<file path="config.mk">
export PLATFORM = asap7
export DESIGN_NAME = alu_8b
export DESIGN_NICKNAME = d
export VERILOG_FILES = /design/src/rtl/alu_8b.sv
export SDC_FILE = /design/constraint.sdc
export NUM_CORES = 1
export LEC_CHECK = 0
export ABC_AREA = 1
export BUFFER_PORTS_ARGS = -buffer_cell BUFx4_ASAP7_75t_R
export CAP_MARGIN = 15
export CORE_UTILIZATION = 61
export CORNER = TC
export DETAILED_ROUTE_END_ITERATION = 8
export PLACE_DENSITY_LB_ADDON = 0.15
export SLEW_MARGIN = 15
export SYNTH_ARGS = -nofsm -noshare
export SYNTH_HDL_FRONTEND = slang
export SYNTH_SLANG_ARGS = --single-unit
</file>
<file path="constraint.sdc">
# times in ps, capacitances in fF
create_clock -name clk -period 710 [get_ports clk]
set_input_delay 142 -clock clk [delete_from_list [all_inputs] [get_ports clk]]
set_output_delay 142 -clock clk [all_outputs]
set_load 5 [all_outputs]
</file>
<file path="src/rtl/alu_8b.sv">
// rtl/alu_8b.sv - registered single-cycle integer ALU
//
// Purpose:
//   Combines operands a and b according to the 4-bit aluMode opcode and
//   registers the result on s, one clock after the operands are sampled.
//   Arithmetic wraps modulo 2^WIDTH; carry-out is not part of s.
//   Optional feature macro: ALU_FLAGS_EN adds a registered {N,Z,C,V} flags port.
//
// Ports:
//   clk      in   1      rising-edge clock
//   rst_n    in   1      synchronous active-low reset (clears s and flags)
//   s        out  WIDTH  registered result
//   a        in   WIDTH  operand A
//   b        in   WIDTH  operand B
//   aluMode  in   4      operation select
//   flags    out  4      {N,Z,C,V}, registered with s (ALU_FLAGS_EN only)

module alu_8b #(
  parameter int WIDTH = 8
) (
  input  logic             clk,
  input  logic             rst_n,
  output logic [WIDTH-1:0] s,
`ifdef ALU_FLAGS_EN
  output logic [3:0]       flags,
`endif
  input  logic [WIDTH-1:0] a,
  input  logic [WIDTH-1:0] b,
  input  logic [3:0]       aluMode
);

  localparam int SHW = (WIDTH > 1) ? $clog2(WIDTH) : 1;

  localparam logic [3:0] OP_ADD   = 4'h0;
  localparam logic [3:0] OP_SUB   = 4'h1;
  localparam logic [3:0] OP_AND   = 4'h2;
  localparam logic [3:0] OP_OR    = 4'h3;
  localparam logic [3:0] OP_XOR   = 4'h4;
  localparam logic [3:0] OP_NOR   = 4'h5;
  localparam logic [3:0] OP_NOT   = 4'h6;
  localparam logic [3:0] OP_SLL   = 4'h7;
  localparam logic [3:0] OP_SRL   = 4'h8;
  localparam logic [3:0] OP_SRA   = 4'h9;
  localparam logic [3:0] OP_ROL   = 4'hA;
  localparam logic [3:0] OP_ROR   = 4'hB;
  localparam logic [3:0] OP_SLT   = 4'hC;
  localparam logic [3:0] OP_SLTU  = 4'hD;
  localparam logic [3:0] OP_PASSA = 4'hE;
  localparam logic [3:0] OP_PASSB = 4'hF;

  // Shift/rotate amount: only the low log2(WIDTH) bits of b matter.
  logic [SHW-1:0]     w_sh;
  logic [WIDTH:0]     w_sum;
  logic [WIDTH:0]     w_diff;
  logic [2*WIDTH-1:0] w_rol_wide;
  logic [2*WIDTH-1:0] w_ror_wide;
  logic [WIDTH-1:0]   w_result;
  logic               w_c;
  logic               w_v;

  assign w_sh   = b[SHW-1:0];
  // One extra bit captures carry-out (ADD) and borrow (SUB).
  assign w_sum  = {1'b0, a} + {1'b0, b};
  assign w_diff = {1'b0, a} - {1'b0, b};
  // Rotation as a shift of a doubled operand: the wrapped bits fall into
  // the half that is kept.
  assign w_rol_wide = {a, a} << w_sh;
  assign w_ror_wide = {a, a} >> w_sh;

  always_comb begin
    w_result = '0;
    w_c      = 1'b0;
    w_v      = 1'b0;
    case (aluMode)
      OP_ADD: begin
        w_result = w_sum[WIDTH-1:0];
        w_c      = w_sum[WIDTH];
        w_v      = (a[WIDTH-1] == b[WIDTH-1]) && (w_sum[WIDTH-1] != a[WIDTH-1]);
      end
      OP_SUB: begin
        w_result = w_diff[WIDTH-1:0];
        w_c      = w_diff[WIDTH];
        w_v      = (a[WIDTH-1] != b[WIDTH-1]) && (w_diff[WIDTH-1] != a[WIDTH-1]);
      end
      OP_AND:   w_result = a & b;
      OP_OR:    w_result = a | b;
      OP_XOR:   w_result = a ^ b;
      OP_NOR:   w_result = ~(a | b);
      OP_NOT:   w_result = ~a;
      OP_SLL:   w_result = a << w_sh;
      OP_SRL:   w_result = a >> w_sh;
      OP_SRA:   w_result = $unsigned($signed(a) >>> w_sh);
      OP_ROL:   w_result = w_rol_wide[2*WIDTH-1:WIDTH];
      OP_ROR:   w_result = w_ror_wide[WIDTH-1:0];
      OP_SLT:   w_result = {{(WIDTH-1){1'b0}}, ($signed(a) < $signed(b))};
      OP_SLTU:  w_result = {{(WIDTH-1){1'b0}}, (a < b)};
      OP_PASSA: w_result = a;
      OP_PASSB: w_result = b;
      default:  w_result = '0;
    endcase
  end

  logic [WIDTH-1:0] r_s;

  always_ff @(posedge clk) begin
    if (!rst_n) begin
      r_s <= '0;
    end else begin
      r_s <= w_result;
    end
  end

  assign s = r_s;

`ifdef ALU_FLAGS_EN
  logic [3:0] r_flags;

  always_ff @(posedge clk) begin
    if (!rst_n) begin
      r_flags <= 4'h0;
    end else begin
      r_flags <= {w_result[WIDTH-1], (w_result == '0), w_c, w_v};
    end
  end

  assign flags = r_flags;
`else
  // Carry/overflow only feed the flags register; keep them referenced.
  logic w_unused;
  assign w_unused = w_c ^ w_v;
`endif

endmodule

</file>
Word level (Yosys, flattened, before mapping) --
Cells that the tools add are included.
Storage, ports and cells: bits in registers 8, bits of input ports 22, output and inout port bits 8
Cells by class: add/subtract/negate cells 2, magnitude comparators 2, equal/unequal tests 15, shift-type cells 5, muxes and demuxes 1, bitwise gates (word level) 5, reductions and logical operators 1
Operator list (number):
- 8-bit case mux with 16 select lines | 1
- 4-bit == test, second input constant | 8
- 4-bit by 3-bit == test with 1-bit output, second input constant | 4
- 8-bit < comparator | 2
- 8-bit NOT | 2
- 16-bit by 3-bit << shifter with 16-bit output | 1
- 16-bit by 3-bit >> shifter with 8-bit output | 1
- 8-bit adder | 1
- 8-bit bitwise AND | 1
- 4-bit by 2-bit == test with 1-bit output, second input constant | 2
- 8-bit OR | 1
- 8-bit by 3-bit << shifter with 8-bit output | 1
- 8-bit by 3-bit >> shifter with 8-bit output | 1
- 8-bit by 3-bit >>> shifter with 8-bit output | 1
- 8-bit subtractor | 1
- 8-bit bitwise XOR | 1
- 4-bit by 1-bit == test with 1-bit output, second input constant | 1
- 4-bit zero test | 1

Logic depth before layout (Yosys ltp) --
Gate-level depths: netlist of run 1.
depth after elaboration 3, depth in mapped cells 16, depth with buffers taken out 15

Least setup slack after synthesis of run 1 --
OpenSTA, ideal clock, no wires.
kind input to register, from in a[3], to reg r_s[7], in the netlist s[7], library setup time 20.8 ps, arrival time 440.7 ps, required time 689.2 ps, slack 248.5 ps, cell stages on the path 16, cell sequence BUFx6f -> INVx2 -> NAND2x2 -> NAND2x1 -> AND2x2 -> AOI21x1 -> INVx1 -> AO21x1 -> AOI21x1 -> FAx1 -> AND3x1 -> OR3x1 -> NOR3x1 -> NAND2x1 -> NOR2x1 -> AOI21x1
Between the ends: longest elaborated chain between the ends 2, elaborated cells on any way between the ends 8, those cells by class 2 x add/sub; 5 x shift; 1 x mux
RTL lines:
- start: declaration | line 27 | input logic [WIDTH-1:0] a,
- 8-bit subtractor, or another cell as far along | line 64 | assign w_diff = {1'b0, a} - {1'b0, b};
- 8-bit case mux with 16 select lines (*) | line 74 | case (aluMode)
- end signal: assignment | line 109 | r_s <= w_result;
- end: declaration | line 103 | logic [WIDTH-1:0] r_s;
Mark *: on every way between the ends. The rest lies on a longest branch, timed or not. A chain may end at the register's enable or synchronous reset.

Worst setup path after layout of run 1 --
from in b[2], to reg r_s[7], in the netlist s[7]
Between the ends: longest elaborated chain between the ends 2, elaborated cells on any way between the ends 8, those cells by class 2 x add/sub; 5 x shift; 1 x mux
RTL lines:
- start: declaration | line 28 | input logic [WIDTH-1:0] b,
- 8-bit subtractor, or another cell as far along | line 64
- 8-bit case mux with 16 select lines (*) | line 74
Marks and branches as above.

==> metrics.txt, run 1 <==
Area growth syn-to-layout 7.23%; Crit. Startpoint b[2]; port bufs 29; H-tree depth 1; kind of critical path primary input to flop; Syn Nets 449; Worst Path Required 734 ps; Vert. Die Dim 10.5 µm; placer congestion estimate 0.598; Fin. Hold Viols 0; initial drt markers 58; top cells by area, synth AOI21x1 13%, NAND2x1 11%, OAI21x1 9.3%, NOR2x1 8.8%, AO21x1 8.4%; first-pass GRT wire length 1620 µm; WP data arrival about 540 ps; Peak VDD IR a little over 0.0005 V; sequential fraction of the synthesis area 5.31%; hold crit path type primary input to flop; final setup violation count 0; Hold Startpoint rst_n; Hold Path Depth 3; hold_buf cts 0; Rows 31; # DRC 0; Synth top cells by count 53 x NAND2x1, 48 x AOI21x1, 44 x NOR2x1; WL/cell 2.03 µm; startpoint types primary input; Total Nets Final 466; Synth async-reset ratio 0%; pre-CTS setup slack approximately 160 ps; Num Clock Sinks 8; Overall Power 0.0907 mW; final core occ 66.9%; Mapped Cells 421; Synth top area share between 10 and 15%; total wire length 1010 µm; hold_ws 129 ps; crit share post-route 72.3%; yosys warns 1; Num CTS Buffers 3; Tightest Pin Transition 90.3 ps; core area 70.5 µm²; top-count cell post-synth NAND2x1; clock period minus worst slack 513 ps; Post-CTS Resized 0; num ports 30; CTS tree built; post-route cell area 47.2 µm²; placed insts 495; pins over their slew limit 0; mapped cell area 44.0 µm²; DP Area 46.9 µm²; max FFs per register 8; initial core utilization 62.4%; clock buffer depth 2; GR Util All Layers 11.6%; CTS root buf BUFx2; leading area contributor after synthesis AOI21x1; Final Non-Filler Cells 498; final worst slack 197 ps; via/cell ratio 7.38; Power Density 1920 nW/µm²; layout cell share with drive strength beyond 1 28.2%; antenna-violating nets left 0; total grt overflow 0; RSZ-0062 raised after global routing no; status finished, final reports clean; maximum clock frequency around 1.9 GHz; via total after detailed routing 3677; largest net degree at the start of global routing 31; crit-path max FO 24; HPWL after detailed placement 841 µm; Post-CTS Setup Inserts 0; mean post-synth cell area 0.104 µm²; main flop type after synthesis DFFHQNx1; Lkg Pwr 37.2 nW; clk slew on worst S/H paths 16 ps; setup TNS 0 ps; vias in the first global route 3262; drt pass-1 iters 3; Worst Setup End Kind flop; Synth Register Bits 8; width of the die 10.5 µm; die footprint 110 µm²; total of max-cap violations 0; # diodes 0; library cells used by synthesis 36; Slew HR roughly 70%
==> per-layer routing <==
| layer | global-route usage (%) | up-vias | wire length [µm] |
|---|---|---|---|
| M6 | 0 | 0 | 0 |
| M3 | 25.2 | 276 | 522 |
| M1 | - | 1403 | - |
| M2 | 26.9 | 1981 | 343 |
| M5 | 1.80 | 0 | 21 |
| M4 | 1.32 | 17 | 121 |
| M7 | 0 | - | 0 |
==> placed cells by master, fill, tap and decap left out, drive strengths merged, types with 12 or more instances in the layout <==
master	instances
NAND2	64
NOR2	55
INV	53
AOI21	48
AO21	42
OAI21	35
BUF	33
AND2	25
OA21	12
AND3	12
==> critical path, cell delays in order <==
cell and delay (ps):
BUFx4 43, INVx1 16, BUFx3 38, NAND2x1 19
OA21x2 25, AOI21x1 17, AOI21x1 24, INVx1 12
AO21x1 24, AOI21x1 16, FAx1 42, AND3x1 30
OR3x1 19, NOR3x1 13, NAND2x1 16, NOR2x1 13
AOI21x1 13
==> cell families after synthesis <==
group / count (synthesis) / share of synthesized area, %
AND/OR/NAND/NOR: 182 / 42.5
XOR/XNOR: 5 / 1.82
buffers and inverters: 71 / 10.4
adder cells (fa/ha/maj): 7 / 3.08
AO/OA/AOI/OAI: 148 / 36.9
flip-flops: 8 / 5.31
==> report_power, final <==
| part | switching (mW) | internal (mW) | total, mW | leakage [nW] |
|---|---|---|---|---|
| clock network | 0.00474 | 0.00433 | 0.00907 | 0.205 |
| registers | 0.000418 | 0.0153 | 0.0157 | 1.82 |
| logic | 0.0412 | 0.0247 | 0.0659 | 35.1 |
==> final timing paths <==
path	to	slack [ps]
worst min-delay path	s[1]	129
worst max-delay path	s[7]	197
==> final cells by class <==
cell class | instances | area [µm²]
multi-input combinational | 342 | 37.1
timing repair buffer | 30 | 3.05
tap | 62 | 1.81
clock buffer | 3 | 0.219
sequential | 8 | 2.33
fill | 426 | 23.4
inverter | 53 | 2.67
(Power assumes the default switching activity.)
==> run 2: changes to the inputs <==
--- a/config.mk
+++ b/config.mk
@@ -8,7 +8,7 @@
 export ABC_AREA = 1
 export BUFFER_PORTS_ARGS = -buffer_cell BUFx4_ASAP7_75t_R
 export CAP_MARGIN = 15
-export CORE_UTILIZATION = 61
+export CORE_UTILIZATION = 56
 export CORNER = TC
 export DETAILED_ROUTE_END_ITERATION = 8
 export PLACE_DENSITY_LB_ADDON = 0.15
==> constraint.sdc (replaced) <==
# times in ps, capacitances in fF
create_clock -name clk -period 420 [get_ports clk]
set_input_delay 84 -clock clk [delete_from_list [all_inputs] [get_ports clk]]
set_output_delay 84 -clock clk [all_outputs]
set_load 5 [all_outputs]
==> run 2 against run 1 <==
Flip-flop and latch count unchanged. Global-route usage decreased by 0.076 points. Non-clock buffer count increased by 15. Die area increased by 7.2%. Wire length increased by 9.4%. Final area increased by 2.9%. Utilization decreased by 3.1 points. Highest routed layer unchanged.
==> metrics.txt, run 2 (synthesized netlist as in run 1, its figures left out) <==
WP data arrival roughly 400 ps; RSZ-0062 raised after global routing no; Hold Path Depth 3; clk slew on worst S/H paths 18 ps; Vert. Die Dim 10.9 µm; H-tree depth 1; final setup violation count 0; die footprint 118 µm²; first-pass GRT wire length 1750 µm; Rows 32; Worst Path Required between 400 and 500 ps; CP cell instances BUFx4, NAND2x1, FAx1, AOI21x1, INVx1, AO21x1, AOI21x1, FAx1, NAND2x1, NAND3x1, NOR2x1, NAND3x1, NOR2x1, AOI21x1; Final Non-Filler Cells 515; largest net degree at the start of global routing 23; DP Area 48.3 µm²; pre-CTS setup slack 9.54 ps; final core occ 63.8%; CP bufs+invs 2; Area growth syn-to-layout 10.3%; total grt overflow 0; vias in the first global route about 3400; Slew HR 68.4%; GR Util All Layers 11.5%; via/cell ratio 7.33; hold_ws 71.2 ps; antenna-violating nets left 0; status finished, final reports clean; startpoint types primary input; clock buffer depth 2; Overall Power 0.159 mW; CTS tree built; final worst slack roughly 49 ps; placed insts about 510; layout cell share with drive strength beyond 1 30.6%; drt pass-1 iters 4; hold crit path type primary input to flop; Fin. Hold Viols 0; clock period minus worst slack 371 ps; crit share post-route 88.2%; Post-CTS Setup Inserts 0; total of max-cap violations 0; Num Clock Sinks 8; crit-path max FO 7; HPWL after detailed placement 922 µm; CTS root buf BUFx2; # diodes 0; Lkg Pwr ~39 nW; port bufs 29; Peak VDD IR ~0.00096 V; hold_buf cts 0; setup TNS 0 ps; Tightest Pin Transition between 100 and 150 ps; width of the die 10.9 µm; Worst Setup End Kind flop; Total Nets Final approximately 480; num ports 30; maximum clock frequency ~2.7 GHz; Post-CTS Resized 0; Top cell by count, worst path AOI21x1; via total after detailed routing 3777; CP top delay family simple AND/OR/NAND/NOR gates; kind of critical path primary input to flop; most common cell after layout, fill and taps aside NAND2x1; Num CTS Buffers 3; # DRC 0; Power Density 3280 nW/µm²; most frequent cells in the layout 53 x NAND2x1, 48 x AOI21x1, 44 x NOR2x1, 42 x AO21x1, 37 x INVx1; core area about 76 µm²; slowest stage cell, crit path FAx1; pins over their slew limit 0; critical path depth 14; post-route cell area slightly below 50 µm²; total wire length about 1100 µm; initial drt markers between 70 and 80; initial core utilization 57.8%; crit-path max cell delay around 47 ps; max FFs per register 8; WL/cell 2.15 µm; placer congestion estimate about 0.64
-- run 2: area by class of cell --
class	instances	area, µm²
clock buffers	3	0.219
fillers	482	27.5
inverters	53	2.67
multi-input cells	342	37.1
flip-flops and latches	8	2.33
well taps	64	1.87
repair buffers	45	4.36
-- run 2: metal layers --
layer	wire, µm	global-route usage [%]	up-vias
M7	0	0	-
M5	14	0.972	0
M3	581	25.4	280
M2	393	26.6	2042
M4	115	1.77	21
M6	0	0	0
M1	-	-	1434
-- run 2: tightest hold or removal path: cells and delay by family --
| family | cells | cell delay [ps] |
|---|---|---|
| compound gates | 2 | 16 |
| buf+inv | 1 | 23 |
-- run 2: report_power, final --
group | switching [mW] | leakage (nW) | internal [mW] | total, mW
sequential | 0.000802 | 1.82 | 0.0257 | 0.0265
clock | 0.00890 | 0.205 | 0.00733 | 0.0162
combinational | 0.0714 | 36.8 | 0.0448 | 0.116
-- run 2: worst paths after layout --
kind / start / end / slack, ps
max: a[0] / s[6] / 49
min: rst_n / s[1] / 71
==> run 3: changes to the inputs <==
--- a/config.mk
+++ b/config.mk
@@ -8,10 +8,10 @@
 export ABC_AREA = 1
 export BUFFER_PORTS_ARGS = -buffer_cell BUFx4_ASAP7_75t_R
 export CAP_MARGIN = 15
-export CORE_UTILIZATION = 56
+export CORE_UTILIZATION = 61
 export CORNER = TC
 export DETAILED_ROUTE_END_ITERATION = 8
-export PLACE_DENSITY_LB_ADDON = 0.15
+export PLACE_DENSITY = 0.79
 export SLEW_MARGIN = 15
 export SYNTH_ARGS = -nofsm -noshare
 export SYNTH_HDL_FRONTEND = slang
==> constraint.sdc (replaced) <==
# times in ps, capacitances in fF
create_clock -name clk -period 395 [get_ports clk]
set_input_delay 79 -clock clk [delete_from_list [all_inputs] [get_ports clk]]
set_output_delay 79 -clock clk [all_outputs]
set_load 5 [all_outputs]
==> run 3 against run 2 <==
Worst setup slack got worse by 14 ps. Non-clock buffer count increased by 13. Critical path depth increased by 2. Via count increased by 0.42%. Global-route usage increased by 0.18 points. Sequential power increased by 6%. Sequential share of layout area decreased by 0.12 points. Die area decreased by 6.7%. First-iteration DRC count decreased by 24%. Count of clock-buffer cells in the layout unchanged. Largest cell class unchanged.
==> metrics.txt, run 3 (synthesized netlist as in run 1, its figures left out) <==
status finished, final reports clean; Tightest Pin Transition 93.4 ps; Slew HR 70.8%; antenna-violating nets left 0; hold_buf cts 0; hold_ws approximately 64 ps; H-tree depth 1; RSZ-0062 raised after global routing no; Post-CTS Setup Inserts 0; via/cell ratio 7.21; setup TNS 0 ps; hold crit path type primary input to flop; critical path depth 16; CTS root buf BUFx2; crit share post-route 91.1%; num ports 30; Top cell by count, worst path AOI21x1; Lkg Pwr 40.5 nW; Num Clock Sinks 8; total of max-cap violations 0; Worst Setup End Kind flop; crit-path max cell delay 38 ps; # DRC 0; pins over their slew limit 0; clk slew on worst S/H paths 17 ps; HPWL after detailed placement around 870 µm; Peak VDD IR 0.00107 V; kind of critical path primary input to flop; WP data arrival 384 ps; most common cell after layout, fill and taps aside NAND2x1; layout cell share with drive strength beyond 1 between 30% and 40%; WL/cell slightly below 2 µm; CP top delay family simple AND/OR/NAND/NOR gates; GR Util All Layers 11.7%; Hold Path Depth 3; initial core utilization 62.4%; Num CTS Buffers 3; Vert. Die Dim 10.5 µm; die footprint 110 µm²; CTS tree built; crit-path max FO 4; Total Nets Final 494; Worst Path Required approximately 420 ps; port bufs 29; slowest stage cell, crit path FAx1; Fin. Hold Viols 0; Area growth syn-to-layout 13.2%; maximum clock frequency 2.78 GHz; max FFs per register 8; placer congestion estimate between 0.6 and 0.7; initial drt markers 58; via total after detailed routing 3793; Post-CTS Resized 0; Power Density 3450 nW/µm²; total wire length 1030 µm; first-pass GRT wire length 1640 µm; # diodes 0; vias in the first global route 3367; startpoint types primary input; clock period minus worst slack 360 ps; Rows 31; clock buffer depth 2; core area 70.5 µm²; CP bufs+invs 3; CP cell instances BUFx4, OR2x2, AND2x2, INVx1, AO21x1, AOI21x1, INVx1, AO21x1, AOI21x1, FAx1, AND3x1, OR3x1, NOR3x1, NAND2x1, NOR2x1, AOI21x1; final setup violation count 0; most frequent cells in the layout 52 x NAND2x1, 48 x AOI21x1, 44 x NOR2x1, 42 x AO21x1, 37 x INVx1; largest net degree at the start of global routing 23; drt pass-1 iters 4; total grt overflow 0; width of the die 10.5 µm
[run 3: layer usage]
metal / vias to the layer above / GRT usage, % / wire, µm
M2: 2031 / 26.4 / 358
M6: 0 / 0 / 0
M1: 1462 / - / -
M5: 0 / 3.59 / 41
M4: 36 / 2.02 / 111
M3: 264 / 24.3 / 521
M7: - / 0 / 0
[run 3: power breakdown]
part / leakage, nW / switching (mW) / internal (mW)
Sequential: 1.82 / 0.000740 / 0.0274
Combinational: 38.4 / 0.0762 / 0.0507
Clock: 0.205 / 0.00859 / 0.00778
[run 3: worst min-delay path: stages]
cell	delay [ps]
BUFx4	23
OAI21x1	8
AOI21x1	7
[run 3: per-stage QoR]
stage	instance area, µm²	utilization [%]	worst slack, ps	std cells	power, mW
2_1_floorplan	44.0	-	0.343	421	0.129
3_3_place_gp	49.6	70.3	-2.62	523	0.154
3_5_place_dp	49.6	70.3	-4.79	523	0.155
4_1_cts	49.8	70.6	37.4	526	0.171
5_1_grt	49.8	70.6	20.3	526	0.177
6_report	49.8	70.6	35.3	526	0.172
[run 3: worst paths after layout]
path,start,end,slack [ps]
setup / recovery,b[4],s[7],35
hold / removal,rst_n,s[1],64
[run 3: cell type report]
type | count | area [µm²]
clock buffers | 3 | 0.219
fillers | 386 | 20.7
inverters | 53 | 2.67
multi-input cells | 342 | 37.1
flip-flops and latches | 8 | 2.33
well taps | 62 | 1.81
repair buffers | 58 | 5.61
